This design was run with a modified .lib file in place of the original IHP SG13G2 PDK's. Gate delays, capacitances and power were changed (see the excerpt below), so these are not the results of the original IHP SG13G2. The PDK's .lef, .gds and wire RC files are unchanged.

===== config.mk =====
export PLATFORM = ihp-sg13g2
export DESIGN_NAME = uart_tx_fifo
export DESIGN_NICKNAME = d
export VERILOG_FILES = /design/src/rtl/uart_pkg.sv /design/src/rtl/uart_tx_fifo_fifo.sv /design/src/rtl/uart_tx_fifo.sv
export SDC_FILE = /design/constraint.sdc
export NUM_CORES = 1
export LEC_CHECK = 0
export BUFFER_PORTS_ARGS = -buffer_cell sg13g2_buf_2
export CORE_MARGIN = 17
export CORE_UTILIZATION = 25
export CTS_CLUSTER_SIZE = 5
export DETAILED_ROUTE_END_ITERATION = 8
export LIB_FILES = /design/modified/sg13g2_stdcell_typ_1p20V_25C.lib
export PLACE_DENSITY = 0.4
export SYNTH_ARGS = -nofsm -noshare
export SYNTH_HDL_FRONTEND = slang
export SYNTH_SLANG_ARGS = --single-unit

===== constraint.sdc =====
create_clock -name CLK_50M -period 1.9 [get_ports CLK_50M]
set_input_delay 0 -clock CLK_50M [delete_from_list [all_inputs] [get_ports CLK_50M]]
set_output_delay 0 -clock CLK_50M [all_outputs]
set_load 0.02 [all_outputs]

===== src/rtl/uart_pkg.sv =====
// Shared types and constants for the buffered UART transmitter.
// Parity/FSM enums and 50 MHz baud divisors.
package uart_pkg;

  typedef enum logic [1:0] {
    PAR_NONE = 2'd0,
    PAR_EVEN = 2'd1,
    PAR_ODD  = 2'd2
  } parity_t;

  typedef enum logic [2:0] {
    S_IDLE,
    S_START,
    S_DATA,
    S_PARITY,
    S_STOP
  } state_t;

  localparam int unsigned DIV_300    = 166667;
  localparam int unsigned DIV_9600   = 5208;
  localparam int unsigned DIV_38400  = 1302;
  localparam int unsigned DIV_115200 = 434;
  localparam int unsigned DIV_MIN    = 2;

  // Mode 3 is an alias for "no parity".
  function automatic parity_t decode_parity(
    input logic [1:0] mode
  );
    parity_t p;
    p = PAR_NONE;
    unique case (mode)
      2'd1:    p = PAR_EVEN;
      2'd2:    p = PAR_ODD;
      default: p = PAR_NONE;
    endcase
    return p;
  endfunction

endpackage


===== src/rtl/uart_tx_fifo_fifo.sv =====
// Generic single-clock first-word-fall-through FIFO.
// Ports: wr_en/wr_data, rd_en/rd_data, full, empty, level.
module uart_sync_fifo #(
  parameter int DEPTH = 16,
  parameter int WIDTH = 8
) (
  input  logic                     clk,
  input  logic                     rst_n,
  input  logic                     wr_en,
  input  logic [WIDTH-1:0]         wr_data,
  input  logic                     rd_en,
  output logic [WIDTH-1:0]         rd_data,
  output logic                     full,
  output logic                     empty,
  output logic [$clog2(DEPTH):0]   level
);

  localparam int AW = $clog2(DEPTH);

  logic [WIDTH-1:0] mem_q [DEPTH];
  logic [AW:0]      wr_ptr_q, wr_ptr_d;
  logic [AW:0]      rd_ptr_q, rd_ptr_d;
  logic             wr_ok, rd_ok;

  // Extra pointer bit distinguishes full from empty.
  assign level   = wr_ptr_q - rd_ptr_q;
  assign full    = (level == (AW+1)'(DEPTH));
  assign empty   = (level == '0);
  assign wr_ok   = wr_en && !full;
  assign rd_ok   = rd_en && !empty;
  assign rd_data = mem_q[rd_ptr_q[AW-1:0]];

  always_comb begin
    wr_ptr_d = wr_ptr_q;
    rd_ptr_d = rd_ptr_q;
    if (wr_ok) wr_ptr_d = wr_ptr_q + 1'b1;
    if (rd_ok) rd_ptr_d = rd_ptr_q + 1'b1;
  end

  always_ff @(posedge clk or negedge rst_n) begin
    if (!rst_n) begin
      wr_ptr_q <= '0;
      rd_ptr_q <= '0;
    end else begin
      wr_ptr_q <= wr_ptr_d;
      rd_ptr_q <= rd_ptr_d;
    end
  end

  always_ff @(posedge clk) begin
    if (wr_ok) mem_q[wr_ptr_q[AW-1:0]] <= wr_data;
  end

endmodule


===== src/rtl/uart_tx_fifo.sv =====
// Buffered UART transmitter: FIFO + frame serialiser.
// Ports: config (baud_div,data_bits,parity_mode,stop2), din handshake, level, busy, TX.
module uart_tx_fifo
  import uart_pkg::*;
#(
  parameter int DATA_W     = 8,
  parameter int FIFO_DEPTH = 16,
  parameter int DIV_W      = 18
) (
  input  logic                          CLK_50M,
  input  logic                          rst_n,
  input  logic [DIV_W-1:0]              baud_div,
  input  logic [3:0]                    data_bits,
  input  logic [1:0]                    parity_mode,
  input  logic                          stop2,
  input  logic [DATA_W-1:0]             din,
  input  logic                          din_valid,
  output logic                          din_ready,
  output logic [$clog2(FIFO_DEPTH):0]   fifo_level,
  output logic                          busy,
  output logic                          TX
);

  state_t              state_q, state_d;
  logic [DIV_W-1:0]    cnt_q, cnt_d;
  logic [DIV_W-1:0]    div_q, div_d;
  logic [3:0]          idx_q, idx_d;
  logic [3:0]          nbits_q, nbits_d;
  parity_t             par_q, par_d;
  logic                stop2_q, stop2_d;
  logic [DATA_W-1:0]   sh_q, sh_d;
  logic                acc_q, acc_d;
  logic                tx_q, tx_d;

  logic                fifo_full, fifo_empty;
  logic [DATA_W-1:0]   fifo_dout;
  logic                pop, bit_end;

  uart_sync_fifo #(
    .DEPTH (FIFO_DEPTH),
    .WIDTH (DATA_W)
  ) u_fifo (
    .clk     (CLK_50M),
    .rst_n   (rst_n),
    .wr_en   (din_valid),
    .wr_data (din),
    .rd_en   (pop),
    .rd_data (fifo_dout),
    .full    (fifo_full),
    .empty   (fifo_empty),
    .level   (fifo_level)
  );

  assign pop       = (state_q == S_IDLE) && !fifo_empty;
  assign bit_end   = (cnt_q == div_q - 1'b1);
  assign din_ready = !fifo_full;
  assign busy      = (state_q != S_IDLE) || !fifo_empty;
  assign TX        = tx_q;

  // tx_d is the line level of the current state, so TX
  // trails the FSM by exactly one clock.
  always_comb begin
    state_d = state_q;
    cnt_d   = bit_end ? '0 : cnt_q + 1'b1;
    div_d   = div_q;
    idx_d   = idx_q;
    nbits_d = nbits_q;
    par_d   = par_q;
    stop2_d = stop2_q;
    sh_d    = sh_q;
    acc_d   = acc_q;
    tx_d    = 1'b1;
    unique case (state_q)
      S_IDLE: begin
        cnt_d = '0;
        if (pop) begin
          state_d = S_START;
          div_d   = (baud_div < DIV_W'(DIV_MIN))
                    ? DIV_W'(DIV_MIN) : baud_div;
          nbits_d = (data_bits >= 4'd5 &&
                     data_bits <= 4'(DATA_W))
                    ? data_bits : 4'(DATA_W);
          par_d   = decode_parity(parity_mode);
          stop2_d = stop2;
          sh_d    = fifo_dout;
          acc_d   = 1'b0;
          idx_d   = '0;
        end
      end
      S_START: begin
        tx_d = 1'b0;
        if (bit_end) state_d = S_DATA;
      end
      S_DATA: begin
        tx_d = sh_q[0];
        if (bit_end) begin
          sh_d  = sh_q >> 1;
          acc_d = acc_q ^ sh_q[0];
          idx_d = idx_q + 1'b1;
          if (idx_q == nbits_q - 4'd1) begin
            idx_d   = '0;
            state_d = (par_q == PAR_NONE) ? S_STOP : S_PARITY;
          end
        end
      end
      S_PARITY: begin
        tx_d = acc_q ^ (par_q == PAR_ODD);
        if (bit_end) state_d = S_STOP;
      end
      S_STOP: begin
        tx_d = 1'b1;
        if (bit_end) begin
          if (stop2_q && idx_q == '0) begin
            idx_d = 4'd1;
          end else begin
            idx_d   = '0;
            state_d = S_IDLE;
          end
        end
      end
      default: state_d = S_IDLE;
    endcase
  end

  always_ff @(posedge CLK_50M or negedge rst_n) begin
    if (!rst_n) begin
      state_q <= S_IDLE;
      cnt_q   <= '0;
      div_q   <= DIV_W'(DIV_MIN);
      idx_q   <= '0;
      nbits_q <= 4'(DATA_W);
      par_q   <= PAR_NONE;
      stop2_q <= 1'b0;
      sh_q    <= '0;
      acc_q   <= 1'b0;
      tx_q    <= 1'b1;
    end else begin
      state_q <= state_d;
      cnt_q   <= cnt_d;
      div_q   <= div_d;
      idx_q   <= idx_d;
      nbits_q <= nbits_d;
      par_q   <= par_d;
      stop2_q <= stop2_d;
      sh_q    <= sh_d;
      acc_q   <= acc_d;
      tx_q    <= tx_d;
    end
  end

endmodule

===== ihp-sg13g2_excerpts/config.mk =====
# Some lines of ihp-sg13g2/config.mk
# A value set with ?= is a default, which the design's own settings replace.
export DONT_USE_CELLS += \
sg13g2_lgcp_1 \
sg13g2_sighold \
sg13g2_slgcp_1 \
sg13g2_dfrbp_2
export IO_PLACER_V ?= Metal2
export IO_PLACER_H ?= Metal3
export MIN_ROUTING_LAYER    ?= Metal2
export MAX_ROUTING_LAYER    ?= Metal5

===== ihp-sg13g2_excerpts/tech.lef =====
# Some lines of ihp-sg13g2/lef/sg13g2_tech.lef
LAYER Metal2
  TYPE ROUTING ;
  DIRECTION VERTICAL ;
  PITCH 0.48 ;
  WIDTH 0.20 ;
END Metal2
LAYER Metal3
  TYPE ROUTING ;
  DIRECTION HORIZONTAL ;
  PITCH 0.42 ;
  WIDTH 0.20 ;
END Metal3
LAYER Metal4
  TYPE ROUTING ;
  DIRECTION VERTICAL ;
  PITCH 0.48 ;
  WIDTH 0.20 ;
END Metal4
LAYER Metal5
  TYPE ROUTING ;
  DIRECTION HORIZONTAL ;
  PITCH 0.42 ;
  WIDTH 0.20 ;
END Metal5
# Some lines of ihp-sg13g2/lef/sg13g2_stdcell.lef
SITE CoreSite
  CLASS CORE ;
  SIZE 0.48 BY 3.78 ;
END CoreSite

===== ihp-sg13g2_excerpts/setRC.tcl =====
# Some lines of ihp-sg13g2/setRC.tcl
# kohm/um and pF/um, for estimates until the routed wires are extracted.
set_layer_rc -layer Metal2 -resistance 2.53519E-03 -capacitance 1.69121E-04
set_layer_rc -layer Metal3 -resistance 1.54329E-03 -capacitance 1.82832E-04
set_layer_rc -layer Metal4 -resistance 6.31424E-04 -capacitance 1.66454E-04
set_layer_rc -layer Metal5 -resistance 6.84051E-04 -capacitance 8.57431E-05
set_wire_rc -signal -resistance 2.07259E-03 -capacitance 1.73072E-04
set_wire_rc -clock -resistance 2.48603E-03 -capacitance 1.44812E-04

===== ihp-sg13g2_excerpts/modified/cells.lib =====
/* modified .lib: these are not the original PDK's values */
/* Excerpt of the modified library that the flow read. It holds, for a selection of cell families,
   the type with the most total area after synthesis (run 1). Some cells of the worst setup path
   after layout (run 1) are included. Delay tables are given for some arcs of that path, cut to the
   rows and columns near its slews and loads. Further tables are examples, with their first few
   index points only. Other cells, attributes and tables are omitted. */
/* /design/modified/sg13g2_stdcell_typ_1p20V_25C.lib (modified) */
library (sg13g2_stdcell_typ_1p20V_25C) {
  delay_model : table_lookup;
  capacitive_load_unit (1,pf);
  leakage_power_unit : "1pW";
  time_unit : "1ns";
  voltage_unit : "1V";
  nom_voltage : 1.2;
  power_lut_template (POWER_7x7ds1) {
    variable_1 : input_transition_time;
    variable_2 : total_output_net_capacitance;
  }
  lu_table_template (TIMING_DELAY_7x7ds1) {
    variable_1 : input_net_transition;
    variable_2 : total_output_net_capacitance;
  }
  power_lut_template (passive_POWER_7x1ds1) {
    variable_1 : input_transition_time;
  }
  cell (sg13g2_a21oi_1) {
    area : 9.072;
    cell_leakage_power : 64.1071;
    pin (Y) {
      direction : "output";
      function : "!((A1*A2)+B1)";
      timing () {
        related_pin : "A1";
        timing_sense : negative_unate;
        timing_type : combinational;
        cell_fall (TIMING_DELAY_7x7ds1) {
          index_1 ("0.0186, 0.0966, 0.174");
          index_2 ("0.001, 0.0234, 0.039");
          values ( \
            "0.0410667, 0.139648, 0.206235", \
            "0.0713779, 0.183338, 0.250527", \
            "0.090341, 0.221765, 0.292691" \
          );
        }
      }
    }
    pin (A1) {
      direction : "input";
      capacitance : 0.00334545;
    }
    pin (A2) {
      direction : "input";
      capacitance : 0.00338493;
    }
    pin (B1) {
      direction : "input";
      capacitance : 0.0031949;
    }
  }
  cell (sg13g2_and3_1) {
    area : 12.7008;
    cell_leakage_power : 86.5306;
    pin (X) {
      direction : "output";
      function : "(A*B*C)";
    }
    pin (A) {
      direction : "input";
      capacitance : 0.00304286;
    }
    pin (B) {
      direction : "input";
      capacitance : 0.00301729;
    }
    pin (C) {
      direction : "input";
      capacitance : 0.00302698;
    }
  }
  cell (sg13g2_and4_2) {
    area : 16.3296;
    pin (X) {
      direction : "output";
      function : "(A*B*C*D)";
      timing () {
        related_pin : "C";
        timing_sense : positive_unate;
        timing_type : combinational;
        cell_rise (TIMING_DELAY_7x7ds1) {
          index_1 ("0.0966, 0.174");
          index_2 ("0.001, 0.0468, 0.078");
          values ( \
            "0.241379, 0.365674, 0.425601", \
            "0.270664, 0.396396, 0.455979" \
          );
        }
      }
    }
    pin (A) {
      direction : "input";
      capacitance : 0.0028484;
    }
    pin (B) {
      direction : "input";
      capacitance : 0.0029911;
    }
    pin (C) {
      direction : "input";
      capacitance : 0.00298847;
    }
    pin (D) {
      direction : "input";
      capacitance : 0.00299652;
    }
  }
  cell (sg13g2_buf_1) {
    area : 7.2576;
    cell_leakage_power : 71.7061;
    pin (X) {
      direction : "output";
      function : "A";
    }
    pin (A) {
      direction : "input";
      capacitance : 0.00230866;
    }
  }
  cell (sg13g2_buf_8) {
    area : 23.5872;
    pin (X) {
      direction : "output";
      function : "A";
      timing () {
        related_pin : "A";
        timing_sense : positive_unate;
        timing_type : combinational;
        cell_rise (TIMING_DELAY_7x7ds1) {
          index_1 ("0.0186, 0.0966, 0.174");
          index_2 ("0.001, 0.1872");
          values ( \
            "0.0771012, 0.177621", \
            "0.129276, 0.231419", \
            "0.163221, 0.268073" \
          );
        }
      }
    }
    pin (A) {
      direction : "input";
      capacitance : 0.0087371;
    }
  }
  cell (sg13g2_dfrbpq_1) {
    area : 48.9888;
    cell_leakage_power : 270.573;
    pin (Q) {
      direction : "output";
      function : "IQ";
    }
    pin (CLK) {
      direction : "input";
      capacitance : 0.00249271;
      internal_power () {
        rise_power (passive_POWER_7x1ds1) {
          index_1 ("0.0186, 0.0966");
          values ( \
            "0.0133666, 0.0128992" \
          );
        }
      }
    }
    pin (D) {
      direction : "input";
      capacitance : 0.00127766;
    }
    pin (RESET_B) {
      direction : "input";
      capacitance : 0.00457799;
    }
    ff (IQ,IQN) {
      clear : "RESET_B'";
      clocked_on : "CLK";
      next_state : "D";
    }
  }
  cell (sg13g2_dfrbpq_2) {
    area : 50.8032;
    pin (Q) {
      direction : "output";
      function : "IQ";
      timing () {
        related_pin : "CLK";
        timing_sense : non_unate;
        timing_type : rising_edge;
        cell_fall (TIMING_DELAY_7x7ds1) {
          index_1 ("0.0186, 0.0966");
          index_2 ("0.001, 0.0468");
          values ( \
            "0.16346, 0.224586", \
            "0.200286, 0.261341" \
          );
        }
      }
    }
    pin (CLK) {
      direction : "input";
      capacitance : 0.00250115;
    }
    pin (D) {
      direction : "input";
      capacitance : 0.00128095;
    }
    pin (RESET_B) {
      direction : "input";
      capacitance : 0.00461765;
    }
    ff (IQ,IQN) {
      clear : "RESET_B'";
      clocked_on : "CLK";
      next_state : "D";
    }
  }
  cell (sg13g2_inv_1) {
    area : 5.4432;
    cell_leakage_power : 44.1022;
    pin (Y) {
      direction : "output";
      function : "!(A)";
      timing () {
        related_pin : "A";
        timing_sense : negative_unate;
        timing_type : combinational;
        cell_rise (TIMING_DELAY_7x7ds1) {
          index_1 ("0.0186, 0.0966, 0.174");
          index_2 ("0.001, 0.0234, 0.039");
          values ( \
            "0.0166574, 0.0687665, 0.103791", \
            "0.0322651, 0.103177, 0.139597", \
            "0.040062, 0.130434, 0.171102" \
          );
        }
      }
    }
    pin (A) {
      direction : "input";
      capacitance : 0.00369901;
    }
  }
  cell (sg13g2_mux2_1) {
    area : 18.144;
    cell_leakage_power : 192.144;
    pin (X) {
      direction : "output";
      function : "(!S*A0)+(S*A1)";
      timing () {
        related_pin : "A0";
        timing_sense : positive_unate;
        timing_type : combinational;
        cell_rise (TIMING_DELAY_7x7ds1) {
          index_1 ("0.0186, 0.0966, 0.174");
          index_2 ("0.001, 0.0234");
          values ( \
            "0.06221, 0.117818", \
            "0.0901744, 0.146045", \
            "0.109204, 0.165778" \
          );
        }
      }
      internal_power () {
        related_pin : "S";
        rise_power (POWER_7x7ds1) {
          index_1 ("0.0186, 0.0966");
          index_2 ("0.001, 0.0234");
          values ( \
            "0.0116183, 0.0121054", \
            "0.0115014, 0.0119638" \
          );
        }
      }
    }
    pin (A0) {
      direction : "input";
      capacitance : 0.00258591;
    }
    pin (A1) {
      direction : "input";
      capacitance : 0.00268269;
    }
    pin (S) {
      direction : "input";
      capacitance : 0.00469679;
    }
  }
  cell (sg13g2_nand2_1) {
    area : 7.2576;
    cell_leakage_power : 47.9349;
    pin (Y) {
      direction : "output";
      function : "!(A*B)";
    }
    pin (A) {
      direction : "input";
      capacitance : 0.00343426;
    }
    pin (B) {
      direction : "input";
      capacitance : 0.00354396;
    }
  }
  cell (sg13g2_nand3b_1) {
    area : 12.7008;
    pin (Y) {
      direction : "output";
      function : "!(!A_N*B*C)";
      timing () {
        related_pin : "B";
        timing_sense : negative_unate;
        timing_type : combinational;
        cell_fall (TIMING_DELAY_7x7ds1) {
          index_1 ("0.0186, 0.0966, 0.174");
          index_2 ("0.001, 0.0234");
          values ( \
            "0.050046, 0.171254", \
            "0.0721148, 0.201086", \
            "0.0872342, 0.228766" \
          );
        }
      }
    }
    pin (A_N) {
      direction : "input";
      capacitance : 0.00264485;
    }
    pin (B) {
      direction : "input";
      capacitance : 0.00353798;
    }
    pin (C) {
      direction : "input";
      capacitance : 0.00355791;
    }
  }
  cell (sg13g2_nor2_1) {
    area : 7.2576;
    cell_leakage_power : 67.168;
    pin (Y) {
      direction : "output";
      function : "!(A+B)";
    }
    pin (A) {
      direction : "input";
      capacitance : 0.00374004;
    }
    pin (B) {
      direction : "input";
      capacitance : 0.00359044;
    }
  }
  cell (sg13g2_nor3_1) {
    area : 9.072;
    pin (Y) {
      direction : "output";
      function : "!(A+B+C)";
      timing () {
        related_pin : "B";
        timing_sense : negative_unate;
        timing_type : combinational;
        cell_rise (TIMING_DELAY_7x7ds1) {
          index_1 ("0.0186, 0.0966");
          index_2 ("0.001, 0.0234");
          values ( \
            "0.0934407, 0.353916", \
            "0.126393, 0.391551" \
          );
        }
      }
    }
    pin (A) {
      direction : "input";
      capacitance : 0.00370351;
    }
    pin (B) {
      direction : "input";
      capacitance : 0.00371738;
    }
    pin (C) {
      direction : "input";
      capacitance : 0.00356547;
    }
  }
  cell (sg13g2_o21ai_1) {
    area : 9.072;
    cell_leakage_power : 62.0536;
    pin (Y) {
      direction : "output";
      function : "!((A1+A2)*B1)";
      timing () {
        related_pin : "A1";
        timing_sense : negative_unate;
        timing_type : combinational;
        cell_rise (TIMING_DELAY_7x7ds1) {
          index_1 ("0.0186, 0.0966, 0.174");
          index_2 ("0.001, 0.0234, 0.039");
          values ( \
            "0.0675099, 0.225863, 0.334294", \
            "0.0963018, 0.258592, 0.367309", \
            "0.115023, 0.286603, 0.395717" \
          );
        }
      }
    }
    pin (A1) {
      direction : "input";
      capacitance : 0.00350641;
    }
    pin (A2) {
      direction : "input";
      capacitance : 0.00347422;
    }
    pin (B1) {
      direction : "input";
      capacitance : 0.00333802;
    }
  }
  cell (sg13g2_or3_1) {
    area : 12.7008;
    cell_leakage_power : 79.2499;
    pin (X) {
      direction : "output";
      function : "(A+B+C)";
      timing () {
        related_pin : "A";
        timing_sense : positive_unate;
        timing_type : combinational;
        cell_rise (TIMING_DELAY_7x7ds1) {
          index_1 ("0.0186, 0.0966, 0.174");
          index_2 ("0.001, 0.0234");
          values ( \
            "0.0697209, 0.142773", \
            "0.113877, 0.187355", \
            "0.143898, 0.218555" \
          );
        }
      }
    }
    pin (A) {
      direction : "input";
      capacitance : 0.00277583;
    }
    pin (B) {
      direction : "input";
      capacitance : 0.00270456;
    }
    pin (C) {
      direction : "input";
      capacitance : 0.0025713;
    }
  }
  cell (sg13g2_tiehi) {
    area : 7.2576;
    cell_leakage_power : 34.259;
    pin (L_HI) {
      direction : "output";
      function : "1";
    }
  }
  cell (sg13g2_xnor2_1) {
    area : 14.5152;
    cell_leakage_power : 124.651;
    pin (Y) {
      direction : "output";
      function : "!(A^B)";
      timing () {
        related_pin : "A";
        timing_sense : non_unate;
        timing_type : combinational;
        cell_rise (TIMING_DELAY_7x7ds1) {
          index_1 ("0.0186, 0.0966");
          index_2 ("0.001, 0.0234");
          values ( \
            "0.0636434, 0.218106", \
            "0.0958672, 0.255742" \
          );
        }
      }
      internal_power () {
        related_pin : "B";
        rise_power (POWER_7x7ds1) {
          index_1 ("0.0186, 0.0966, 0.174");
          index_2 ("0.001, 0.0234, 0.039");
          values ( \
            "0.0120911, 0.0120408, 0.0117665", \
            "0.0115786, 0.0118182, 0.01176", \
            "0.011587, 0.0118394, 0.0117558" \
          );
        }
      }
    }
    pin (A) {
      direction : "input";
      capacitance : 0.00702724;
    }
    pin (B) {
      direction : "input";
      capacitance : 0.00636039;
    }
  }
}

The following results are with the modified .lib, not the original.
# Yosys cells after proc, flatten, opt, wreduce, memory -nomap -nowiden
# Memories as Yosys holds them, arrays and structs flattened.
# Cells that the tools add are included.
[word_totals]
ff_bits = 70
mem_count = 1
output_inout_bits = 8
ramBits = 128
input_bits = 36
romBits = 0
latchBits = 0
elab_cells = 90
[classes]
n_lt_le_gt_ge = 3
add_sub_neg = 7
n_reduce_logical = 19
n_mul = 0
div_mod_pow = 0
mux = 29
bitwise = 2
shift = 0
eq_ne = 17
[mem_list]
columns = ["name", "depth", "word_bits", "read_ports", "rd_ports_with_merged_regs", "wr", "line", "source"]
rows = [
  ["u_fifo.mem_q", 16, 8, 1, 0, 1, "uart_tx_fifo_fifo.sv:20", "logic [WIDTH-1:0] mem_q [DEPTH];"],
]
[op_table]
columns = ["cell", "n"]
rows = [
  ["18-bit two-way mux", 3],
  ["3-bit two-way mux", 8],
  ["4-bit two-way mux", 5],
  ["18-bit by 1-bit adder with 18-bit output, second input constant", 1],
  ["18-bit == test", 1],
  ["18-bit by 2-bit less-than comparator with 1-bit output, second input constant", 1],
  ["18-bit by 1-bit subtractor with 18-bit output, second input constant", 1],
  ["8-bit two-way mux", 2],
  ["8-bit case mux with 2 select lines", 1],
  ["3-bit case mux with 5 select lines", 1],
  ["2-bit inequality test, second input constant", 6],
  ["4-bit case mux with 3 select lines", 1],
  ["5-bit by 1-bit adder with 5-bit output, second input constant", 2],
  ["7-bit AND reduction", 1],
  ["3-bit by 2-bit == test with 1-bit output, second input constant", 2],
  ["3-bit nonzero test", 2],
  ["5-bit == test, second input constant", 1],
  ["1-bit logical AND", 5],
  ["5-bit zero test", 1],
  ["1-bit two-way mux", 5],
  ["5-bit subtractor", 1],
  ["4-bit by 1-bit adder with 4-bit output, second input constant", 1],
  ["2-bit == test, second input constant", 2],
  ["4-bit == test", 1],
  ["20 further kinds", 22],
]

# Logic depth before layout (Yosys ltp)
# Gate-level depths: netlist (run 1).
[logic_depth]
word_depth = 6
depth_mapped = 11
mapped_depth_nobuf = 7

# Hierarchy
# From an unflattened synthesis (run 1), not the netlist that was laid out.
[hier_totals]
hier_cells = 798
area_unflattened_um2 = 18245.5
[modules_own_cells]
columns = ["mod", "area_per_inst_um2", "instances", "cells_each", "seq_area_each_um2"]
rows = [
  ["uart_sync_fifo", 11966.0, 1, 438, 6760.5],
  ["uart_tx_fifo", 6279.5, 1, 360, 2939.3],
]

# Worst setup path before layout (run 1)
# OpenSTA, ideal clock, no wires.
[synth_timing]
kind = "register to register"
startpoint = "register div_q[3]"
endpoint = "register acc_q"
n_path_buf = 4
period_less_slack_ps = 1896
arrival_ps = 1782
setup_ps = 114
path_stages_with_launch = 12
t_required_ps = 1786
slack_ps = 4
cell_sequence = "dfrbpq_1 buf_8 nor4_2 nand3_1 buf_8 or3_1 a22oi_1 and4_2 buf_8 buf_8 nand4_1 mux2_1"
[synth_via]
elab_chain_cells = 4
[synth_rtl]
columns = ["element", "line", "source"]
rows = [
  ["from (decl)", "uart_tx_fifo.sv:26", "logic [DIV_W-1:0] div_q, div_d;"],
  ["from (signal assigned)", "uart_tx_fifo.sv:129", "div_q <= DIV_W'(DIV_MIN);"],
  ["from (signal assigned)", "uart_tx_fifo.sv:140", "div_q <= div_d;"],
  ["18-bit by 1-bit subtractor with 18-bit output", "uart_tx_fifo.sv:55", "assign bit_end = (cnt_q == div_q - 1'b1);"],
  ["18-bit == test", "uart_tx_fifo.sv:55", ""],
  ["2-bit inequality test (no source line)", "-", ""],
  ["3-bit AND reduction (no source line)", "-", ""],
  ["to (signal assigned)", "uart_tx_fifo.sv:135", "acc_q <= 1'b0;"],
  ["to (signal assigned)", "uart_tx_fifo.sv:146", "acc_q <= acc_d;"],
  ["to (decl)", "uart_tx_fifo.sv:32", "logic acc_q, acc_d;"],
]
# No other way between the ends.
# A chain may end at the register's enable or synchronous reset.

# Final worst setup path (run 1)
[layout_timing]
startpoint = "register div_q[3]"
endpoint = "register sh_q[0]"
[layout_via]
elab_chain_cells = 4
[layout_rtl]
columns = ["element", "line", "source"]
rows = [
  ["18-bit by 1-bit subtractor with 18-bit output", "uart_tx_fifo.sv:55", ""],
  ["18-bit == test", "uart_tx_fifo.sv:55", ""],
  ["2-bit inequality test (no source line)", "-", ""],
  ["3-bit AND reduction (no source line)", "-", ""],
  ["to (signal assigned)", "uart_tx_fifo.sv:134", "sh_q <= '0;"],
  ["to (signal assigned)", "uart_tx_fifo.sv:145", "sh_q <= sh_d;"],
  ["to (decl)", "uart_tx_fifo.sv:31", "logic [DATA_W-1:0] sh_q, sh_d;"],
]
# No other way between the ends.

# The excerpt's cells in the synthesized netlist (run 1)
[synth_cells_by_type]
columns = ["cell_type", "n", "area_um2"]
rows = [
  ["dfrbpq_1", 198, 9699.8],
  ["mux2_1", 146, 2649.0],
  ["xnor2_1", 29, 420.9],
  ["nor2_1", 53, 384.7],
  ["buf_1", 45, 326.6],
  ["buf_8", 12, 283.0],
  ["nand2_1", 36, 261.3],
  ["nor3_1", 23, 208.7],
  ["a21oi_1", 20, 181.4],
  ["o21ai_1", 19, 172.4],
  ["and3_1", 11, 139.7],
  ["nand3b_1", 8, 101.6],
  ["inv_1", 18, 98.0],
  ["or3_1", 4, 50.8],
  ["and4_2", 2, 32.7],
  ["tiehi", 1, 7.3],
  ["other types (21)", 218, 3557.8],
  ["all cells", 843, 18575.6],
]

# Slew, load and delay along the final worst setup path (run 1)
# With extracted wires. A load is pins plus wire; the timer also models wire resistance, so a delay can differ from the table's value at that load.
[layout_path_start]
kind = "register to register"
launch_clk_at_ns = 0.5545
[layout_path_arcs]
columns = ["cell_type", "arc", "edge_in_out", "wire_delay_in_ns", "in_slew_ns", "output_load_pF", "cell_delay_ns"]
rows = [
  ["dfrbpq_2", "CLK->Q", "rise->fall", 0.0000, 0.0421, 0.0131, 0.1906],
  ["nor4_2", "A->Y", "fall->rise", 0.0002, 0.0327, 0.0222, 0.3186],
  ["and4_2", "A->X", "rise->rise", 0.0005, 0.3103, 0.0184, 0.3507],
  ["nand3b_1", "B->Y", "rise->fall", 0.0001, 0.0956, 0.0038, 0.0882],
  ["a22oi_1", "B2->Y", "fall->rise", 0.0000, 0.0580, 0.0067, 0.1013],
  ["and4_2", "C->X", "rise->rise", 0.0001, 0.1012, 0.0147, 0.2802],
  ["buf_8", "A->X", "rise->rise", 0.0002, 0.0799, 0.0635, 0.1515],
  ["buf_1", "A->X", "rise->rise", 0.0018, 0.0624, 0.0086, 0.1254],
  ["a21oi_1", "A1->Y", "rise->fall", 0.0001, 0.0620, 0.0042, 0.0730],
  ["nor3_1", "B->Y", "fall->rise", 0.0000, 0.0530, 0.0020, 0.1202],
]
[layout_capture]
arrival_ns = 2.3574
t_required_ns = 2.3201
slack_ns = -0.0372

The following results are with the modified .lib, not the original.
==> impl_metrics.ini, run 1 <==
[outcome]
status = complete, but fails checks
violations = max-fanout violations, negative setup slack

[timing]
worst_slack_ns = -0.03722
drv_fanout = 1
slew_viol_final = 0
fmax_ghz = 0.5162
skew_ns = 0.007999
setup_viol = 10
maxSlewHeadroom_pct = 76.68
rsz0062_at_grt = true
hold_viol = 0
finalCriticalPeriod_ns = 1.937
worst_pin_slew_ns = 0.5846
fin_crit_sh_pct = 102.0

[clock_network]
clk_pin_slew_worst_paths_ns = 0.04
cts-buffers-inserted = 49
htreeDepth = 5
cts.sinks = 198
clockRootBuffer = buf_8
clockBufferDepth = 3
cts_tree = done
clkLatencyLatePin_ns = 0.56

[die]
taps = 0
rows = 71
start_util_pct = 25.43
pin_count = 44
design.die.area_um2 = 93990
die_h_um = 306.6
die_x_um = 306.6
core_um2 = 73040

[logic_synthesis]
synth_area_um2 = 18580
synth_ff_type = dfrbpq_1
yosysWarnings = 1
synthCells = 843
ys_top_cells_by_area = dfrbpq_1 (52%), mux2_1 (14%), mux4_1 (8.2%)
ys_ff_latch = 198
yosysTopAreaCellShare_pct = 52.22
ys_seq_area_share_pct = 52.22
yosysTopAreaCell = dfrbpq_1
syn_area_per_cell_um2 = 22.04
synthDistinctLibCells = 37

[power_and_ir_drop]
sw_frac_of_total_pct = 18.24
finalPower_mw = 22.80
power.switching_mw = 4.157
p_seq_share_pct = 45.9
p_int_mw = 18.64
power.density_nw_per_um2 = 999.8
power_leakage_nw = 1959
peakVddDrop_mv = 12.45
pwr-share-clk_pct = 26.3
power_frac_comb_pct = 27.9

[drt]
dr.pass1.iters = 4
vias_per_cell = 5.716
drtAntennaViolNets = 0
drc = 0
vias = 6648
routed_wl_mm = 33.71
wl_metal3_mm = 15.27
metal4_length_um = 45
wl_per_cell_um = 28.99
drtIter0Drc = 197
wl_metal2_mm = 18.40

[critical_path]
critPathMaxFanout = 8
r2r_slack_ns = -0.04
worstSetupPathType = reg2reg
start_kind = flip-flop
crit_required_ns = 2.32
r2r-end = sh_q[0]
r2r_cells = 9
arrival_ns = 2.36
critPathCaptureType = flip-flop
rr_startpoint = div_q[3]

[grt]
grt_overflow = 0
grt_pass1_wl_mm = 52.18
antenna_found_initial = 0
first_global_vias = 7487
grt_max_degree = 17
grtUsageTotal_pct = 4.800

[place]
dpl_cell_area_um2 = 20230
place_congestion = 0.4497
portBuffers = 43
post-dp-hpwl_mm = 25.41
placed_cells = 1062

[final_layout]
synthToLayoutAreaGrowth_pct = 22.74
fin_cells = 1163
n_antenna_cell = 0
drive_gt1_share_pct = 17.37
fin_nets = 1195
final_common_cell = dfrbpq_1
mostFrequentLayoutCells = dfrbpq_1 (194), mux2_1 (146), tiehi (128), buf_1 (94), buf_2 (62)
final_area_um2 = 22800

[worst_hold_path]
min_path_cells = 4
hold_class = in2reg
hold_path_end = nbits_q[1]
hold_start = data_bits[1]

[flow_run]
max_cap_viol_count = 0
## per-layer routing
metal | GRT usage, % | part of all wire, %
Metal2 | 11.35 | 55
Metal4 | 0 | 0.13
Metal5 | 0 | 0
Metal3 | 8.141 | 45
## power by group through the flow
stage          Combinational, mW  Sequential [mW]  Clock (mW)
3_3_place_gp                6.01             10.6           0
6_report                    6.35             10.5        5.99
3_5_place_dp                6.02             10.6           0
2_1_floorplan               4.92             10.2           0
4_1_cts                     6.30             10.5        6.08
5_1_grt                     6.85             10.6        6.27
## logic make-up after synthesis
group	after synthesis	synth area share, %
AOI/OAI and AO/OA	66	3.759
xor gates and xnor gates	50	3.907
buffers and inverters	95	5.157
DFF	198	52.22
muxes	188	22.68
other	1	0.03907
and+or+nand+nor	245	12.24
## area by class of cell
class | instances | area, um2
Clock buffer | 55 | 1559
Multi-Input combinational cell | 549 | 8081
Inverter | 18 | 97.98
Fill cell | 4675 | 50240
Timing Repair Buffer | 215 | 2426
Tie cell | 128 | 929.0
Sequential cell | 198 | 9707
## timing repair
item / in CTS / in global routing
gates resized for setup: 28 / 30
pin swaps: 37 / 15
hold buffers: 37 / 0
setup buffers: 7 / 2
setup endpoints to repair: 42 / 119
endpoints found under the hold margin: 130 / 0
## registers in the layout, indices dropped and copies added (netlist names)
name	flops
TX	1
acc_q	1
cnt_q	18
div_q	18
idx_q	4
nbits_q	4
par_q	2
sh_q	8
state_q	3
stop2_q	1
u_fifo.mem_q	128
u_fifo.rd_ptr_q	5
u_fifo.wr_ptr_q	5
## critical path: stages, from the launching register on
cell and delay (ns):
dfrbpq_2 0.19, nor4_2 0.32, and4_2 0.35, nand3b_1 0.09, a22oi_1 0.10, and4_2 0.28
buf_8 0.15, buf_1 0.13, a21oi_1 0.07, nor3_1 0.12
## Yosys cell counts (all sizes together) (11+ instances only)
library cell  instances
a21o                 14
nand4                14
nand2                36
xor2                 21
nand2b               24
nor2                 67
a21oi                22
nor3                 23
mux4                 40
mux2                148
dfrbpq              198
xnor2                29
nand3                19
inv                  18
nor2b                19
buf                  77
o21ai                19
and3                 11
## worst max-delay path by stage
stage                                   from  slack [ns]        to  cells past startpoint
after floorplan                     div_q[3]       0.004     acc_q                     11
after CTS                           div_q[6]       -0.04   sh_q[0]                     10
final                               div_q[3]       -0.04   sh_q[0]                      9
after global placement              div_q[3]       -0.08  cnt_q[5]                      8
after detailed placement  u_fifo.rd_ptr_q[1]       -0.16  div_q[6]                      8
after global routing                div_q[3]       -0.14   sh_q[6]                      9
## per-stage QoR
step | setup slack (ns) | util [%] | setup TNS (ns) | hold WS (ns)
floorplan | 0.004261 | - | 0 | 0.09146
global placement | -0.08265 | 27.68 | -1.477 | 0.1975
detailed placement | -0.1644 | 27.69 | -3.208 | 0.1971
CTS | -0.03957 | 30.97 | -0.3012 | 0.1094
global route | -0.1444 | 31.21 | -3.758 | 0.1134
finish | -0.03722 | 31.21 | -0.1906 | 0.1666
Power figures use the tool's default switching activity.
==> inputs of run 2 (changes only) <==
--- a/config.mk
+++ b/config.mk
@@ -8,6 +8,7 @@
 export BUFFER_PORTS_ARGS = -buffer_cell sg13g2_buf_2
 export CORE_MARGIN = 17
 export CORE_UTILIZATION = 25
+export CTS_BUF_LIST = sg13g2_buf_8
 export CTS_CLUSTER_SIZE = 5
 export DETAILED_ROUTE_END_ITERATION = 8
 export LIB_FILES = /design/modified/sg13g2_stdcell_typ_1p20V_25C.lib
The following results are with the modified .lib, not the original.
==> run 2 against run 1 <==
Net effect:
- total power decreased by 6.2%
- the run still ends with max-fanout violations, negative setup slack unresolved
- largest power group unchanged
- sequential power hardly changed
- combinational power is 0.9% lower
- global-route usage is essentially flat
- highest routed layer unchanged
==> impl_metrics.ini, run 2 (synthesis results as in run 1) <==
[outcome]
status = complete, but fails checks
violations = max-fanout violations, negative setup slack

[timing]
rsz0062_at_grt = true
holdWs_ns = 0.2662
worst_pin_slew_ns = 0.5905
fin_setup_tns_ns = -0.2323
slew_viol_final = 0
finalCriticalPeriod_ns = 1.943
hold_viol = 0
drv_fanout = 1
setup_viol = 14
maxSlewHeadroom_pct = 76.45
fin_crit_sh_pct = 102.3
worst_slack_ns = -0.04322
skew_ns = 0.01616
fmax_ghz = 0.5146

[critical_path]
critPathMaxFanout = 8
worstSetupPathType = reg2reg
r2r-end = sh_q[4]
r2r_slack_ns = -0.04
crit_end = sh_q[4]
arrival_ns = 2.27
start_kind = flip-flop
r2r_cells = 9
critPathCaptureType = flip-flop
rr_startpoint = div_q[3]
cp-startpoint = div_q[3]
crit_required_ns = 2.23

[place]
dpl_cell_area_um2 = 20230
place_congestion = 0.4497
portBuffers = 43
post-dp-hpwl_mm = 25.41
pre_cts_slack_ns = -0.1644

[drt]
wl_metal2_mm = 18.11
dr.pass1.iters = 4
drc = 0
vias = 6644
drtIter0Drc = 177
routed_wl_mm = 33.58
wl_metal3_mm = 15.30
wl_per_cell_um = 28.93
metal4_length_um = 174
drtAntennaViolNets = 0
vias_per_cell = 5.723

[grt]
antenna_found_initial = 0
grtUsageTotal_pct = 4.797
grt_max_degree = 17
grt_pass1_wl_mm = 52.01
grt_overflow = 0
first_global_vias = 7484

[power_and_ir_drop]
power_frac_comb_pct = 29.4
peakVddDrop_mv = 8.764
power_leakage_nw = 1967
p_seq_share_pct = 48.8
power.density_nw_per_um2 = 956.0
pwr-share-clk_pct = 21.8
power.switching_mw = 4.032
finalPower_mw = 21.39
p_int_mw = 17.36
sw_frac_of_total_pct = 18.85

[final_layout]
multiInputGateArea_um2 = 8058
final_common_cell = dfrbpq_1
drive_gt1_share_pct = 16.45
mostFrequentLayoutCells = dfrbpq_1 (195), mux2_1 (146), tiehi (128), buf_1 (92), buf_8 (66)
largest_register_ffs = 128
nFillCells = 4705
regArea_um2 = 9705
n_antenna_cell = 0
final_area_um2 = 22380
fin_nets = 1193
synthToLayoutAreaGrowth_pct = 20.45

[clock_network]
cts.sinks = 198
clkLatencyLatePin_ns = 0.46
clk_pin_slew_worst_paths_ns = 0.04
clockBufferDepth = 3
cts_tree = done
cts-buffers-inserted = 49
htreeDepth = 5
clockRootBuffer = buf_8

[die]
start_util_pct = 25.43
taps = 0
core_um2 = 73040
design.die.area_um2 = 93990
die_h_um = 306.6
pin_count = 44
die_x_um = 306.6
rows = 71

[flow_run]
max_cap_viol_count = 0

[worst_hold_path]
hold_class = in2reg
## run 2: how the worst min path moves through the flow
stage                      start          to  depth (start not counted)
detailed placement         stop2     stop2_q                          2
global route         baud_div[3]    div_q[3]                          3
CTS                 baud_div[12]   div_q[12]                          3
finish              data_bits[1]  nbits_q[1]                          4
global placement    data_bits[1]  nbits_q[1]                          3
floorplan           baud_div[14]   div_q[14]                          2
## run 2: repair_timing
action	CTS	global route
setup endpoints to repair	42	102
gates cloned	0	0
hold buffers	37	0
pin swaps	31	16
setup buffers	5	3
hold endpoints to repair	101	0
gates resized for setup	20	32
## run 2: power by group through the flow
stage,combinational (mW),sequential [mW],clock (mW)
floorplan,4.92,10.2,0
global placement,6.01,10.6,0
detailed placement,6.02,10.6,0
CTS,6.25,10.5,4.73
global route,6.80,10.6,4.93
finish,6.29,10.4,4.65
## run 2: layout make-up
class,count,share of cell area (%)
Multi-Input combinational cell,549,36.01
Inverter,18,0.4379
Tie cell,128,4.152
Clock buffer,49,5.165
Timing Repair Buffer,213,10.71
Sequential cell,198,43.37
Clock inverter,6,0.1460
## run 2: worst max-delay path, cell delays in order (launching register included)
cell,delay (ns)
dfrbpq_2,0.19
nor4_2,0.32
and4_2,0.35
nand3b_1,0.09
a22oi_1,0.10
and4_2,0.28
buf_8,0.15
buf_16,0.12
a21oi_1,0.08
nor3_2,0.12
## run 2: through the flow
step                      utilization, %  instances
after floorplan                        -        970
after global placement             27.68       1061
after detailed placement           27.69       1062
after CTS                          30.40       1158
after global routing               30.63       1161
final                              30.63       1161
## run 2: layer usage
metal | GRT usage (%) | part of all wire, % | up-vias
Metal5 | 0 | 0 | -
Metal4 | 0 | 0.52 | 0
Metal3 | 8.216 | 46 | 30
Metal2 | 11.24 | 54 | 2936
Metal1 | - | - | 3678
==> inputs of run 3 (changes only) <==
--- a/config.mk
+++ b/config.mk
@@ -5,6 +5,7 @@
 export SDC_FILE = /design/constraint.sdc
 export NUM_CORES = 1
 export LEC_CHECK = 0
+export ABC_AREA = 1
 export BUFFER_PORTS_ARGS = -buffer_cell sg13g2_buf_2
 export CORE_MARGIN = 17
 export CORE_UTILIZATION = 25
The following results are with the modified .lib, not the original.
==> run 3 against run 2 <==
Net effect:
- the run still ends with max-fanout violations, negative setup slack unresolved
- combinational power is 47% higher
- final area grew 7.3%
- routed wire length rose by 20%
- area after synthesis fell by 0.26%
- clock skew shrank 0.0043 ns
- clock power barely moved
- first-iteration DRC count is 53% higher
- sequential share of layout area decreased by 3.0 points
- critical endpoint is now sh_q[2]
- largest cell class unchanged
==> impl_metrics.ini, run 3 <==
[outcome]
status = complete, but fails checks
violations = max-fanout violations, negative setup slack

[die]
die_h_um = 306.2
design.die.area_um2 = 93770
pin_count = 44
die_x_um = 306.2
start_util_pct = 25.41
core_um2 = 72910
taps = 0
rows = 71

[power_and_ir_drop]
peakVddDrop_mv = 18.67
power_leakage_nw = 1869
power.density_nw_per_um2 = 1012

[critical_path]
slowest_stage = dfrbpq_2
start_kind = flip-flop
critPathMaxFanout = 6
critPathMaxStageDelay_ns = 0.20
critPathCaptureType = flip-flop
crit_required_ns = 2.24
arrival_ns = 2.41
crit_top_cell = inv_1
worstSetupPathType = reg2reg

[clock_network]
cts_tree = done
cts.sinks = 198
clockRootBuffer = buf_8
htreeDepth = 5
clockBufferDepth = 3
cts-buffers-inserted = 49
clk_pin_slew_worst_paths_ns = 0.04
clkLatencyLatePin_ns = 0.47

[logic_synthesis]
yosysWarnings = 1
yosysTopAreaCellShare_pct = 52.36
ys_top_cells_by_area = dfrbpq_1 (52%), nand2_1 (15%), o21ai_1 (8.6%)
synthDistinctLibCells = 26
synth_ff_type = dfrbpq_1
yosysTopAreaCell = dfrbpq_1
syn_area_per_cell_um2 = 14.53
synth_area_um2 = 18530
ys_seq_area_share_pct = 52.36
ys_ff_latch = 198
synth_common_cells = nand2_1 (374), dfrbpq_1 (198), o21ai_1 (176), inv_1 (157), nand3_1 (121)
yosysMostFrequentCell = nand2_1
synthCells = 1275

[flow_run]
max_cap_viol_count = 0

[grt]
grt_pass1_wl_mm = 62.01
antenna_found_initial = 0
first_global_vias = 9415
grtUsageTotal_pct = 5.709
grt_max_degree = 17
grt_overflow = 0

[final_layout]
mostFrequentLayoutCells = nand2_1 (340), dfrbpq_1 (193), o21ai_1 (176), buf_1 (161), inv_1 (155)
fin_util_pct = 32.94
drive_gt1_share_pct = 14.10
synthToLayoutAreaGrowth_pct = 29.64
largest_register_ffs = 128
final_common_cell = nand2_1
fin_nets = 1740
n_antenna_cell = 0

[drt]
vias_per_cell = 5.226
vias = 8931
drtAntennaViolNets = 0
drtIter0Drc = 271
dr.pass1.iters = 4
drc = 0
metal4_length_um = 301
wl_metal3_mm = 19.03
routed_wl_mm = 40.31
wl_per_cell_um = 23.59
wl_metal2_mm = 20.98

[timing]
drv_fanout = 1
hold_viol = 0
worst_pin_slew_ns = 0.3993
fmax_ghz = 0.4828
skew_ns = 0.01188
holdWs_ns = 0.07830
setup_viol = 58
finalCriticalPeriod_ns = 2.071
maxSlewHeadroom_pct = 84.08
rsz0062_at_grt = true
slew_viol_final = 0
worst_slack_ns = -0.1714
fin_crit_sh_pct = 109.0
fin_setup_tns_ns = -4.618

[place]
pre_cts_slack_ns = -0.1955
portBuffers = 43
place_congestion = 0.4355
post-dp-hpwl_mm = 30.72

[worst_hold_path]
hold_class = in2reg
==> run 3: routing by layer <==
layer,global-route usage (%),share of wire (%),up-vias
Metal1,-,-,4976
Metal2,12.86,52,3900
Metal3,10.19,47,55
Metal4,0,0.75,0
Metal5,0,0,-
==> run 3: final cells by class <==
class	count	area [um2]
Fill cell	4910	48890
Sequential cell	198	9709
Multi-Input combinational cell	848	7450
Timing Repair Buffer	314	3787
Clock buffer	49	1156
Inverter	165	950.7
Tie cell	128	929.0
Clock inverter	7	38.10
==> run 3: final timing paths <==
path / startpoint / endpoint / slack, ns / cells past startpoint
setup / recovery: div_q[0] / sh_q[2] / -0.17 / 26
hold / removal: din[1] / u_fifo.mem_q[1][1] / 0.08 / 4
setup reg to reg: div_q[0] / sh_q[2] / -0.17 / 26
hold reg to reg: u_fifo.mem_q[12][4] / u_fifo.mem_q[12][4] / 0.28 / 2
max in group asynchronous: rst_n / cnt_q[2] / 0.91 / 4
min in group asynchronous: rst_n / div_q[11] / 0.32 / 2
==> run 3: report_power, final <==
group	total [mW]	internal, mW	switching [mW]
Clock	4.65	3.46	1.19
Combinational	9.26	5.29	3.97
Sequential	10.4	9.75	0.654
==> run 3: stage by stage <==
step                      power (mW)  cells  instance area (um2)
final                          24.32   1709                24020
after global routing           25.59   1709                24020
after CTS                      23.44   1695                23440
after detailed placement       18.38   1585                21410
after global placement         18.35   1585                21410
after floorplan                15.54   1402                19820
==> run 3: worst max-delay path, delay by kind of cell (launching register included) <==
family	cells	cell delay [ns]
AOI/OAI and AO/OA	1	0.04
DFF	1	0.20
and+or+nand+nor	15	1.23
buffers and inverters	10	0.47
==> run 3: timing repair <==
item	4_1_cts	5_1_grt
resized for setup	28	56
hold endpoints to repair	50	0
pin swaps	18	3
setup buffers	24	20
hold buffers	30	0
setup endpoints to repair	155	191
==> run 3: kinds of logic after synthesis <==
group	synth area share, %
AND/OR/NAND/NOR	27.91
multiplexers	0.1959
buffers and inverters	8.148
flip-flops	52.36
AO/OA/AOI/OAI	9.313
other	0.03917
XOR/XNOR	2.037
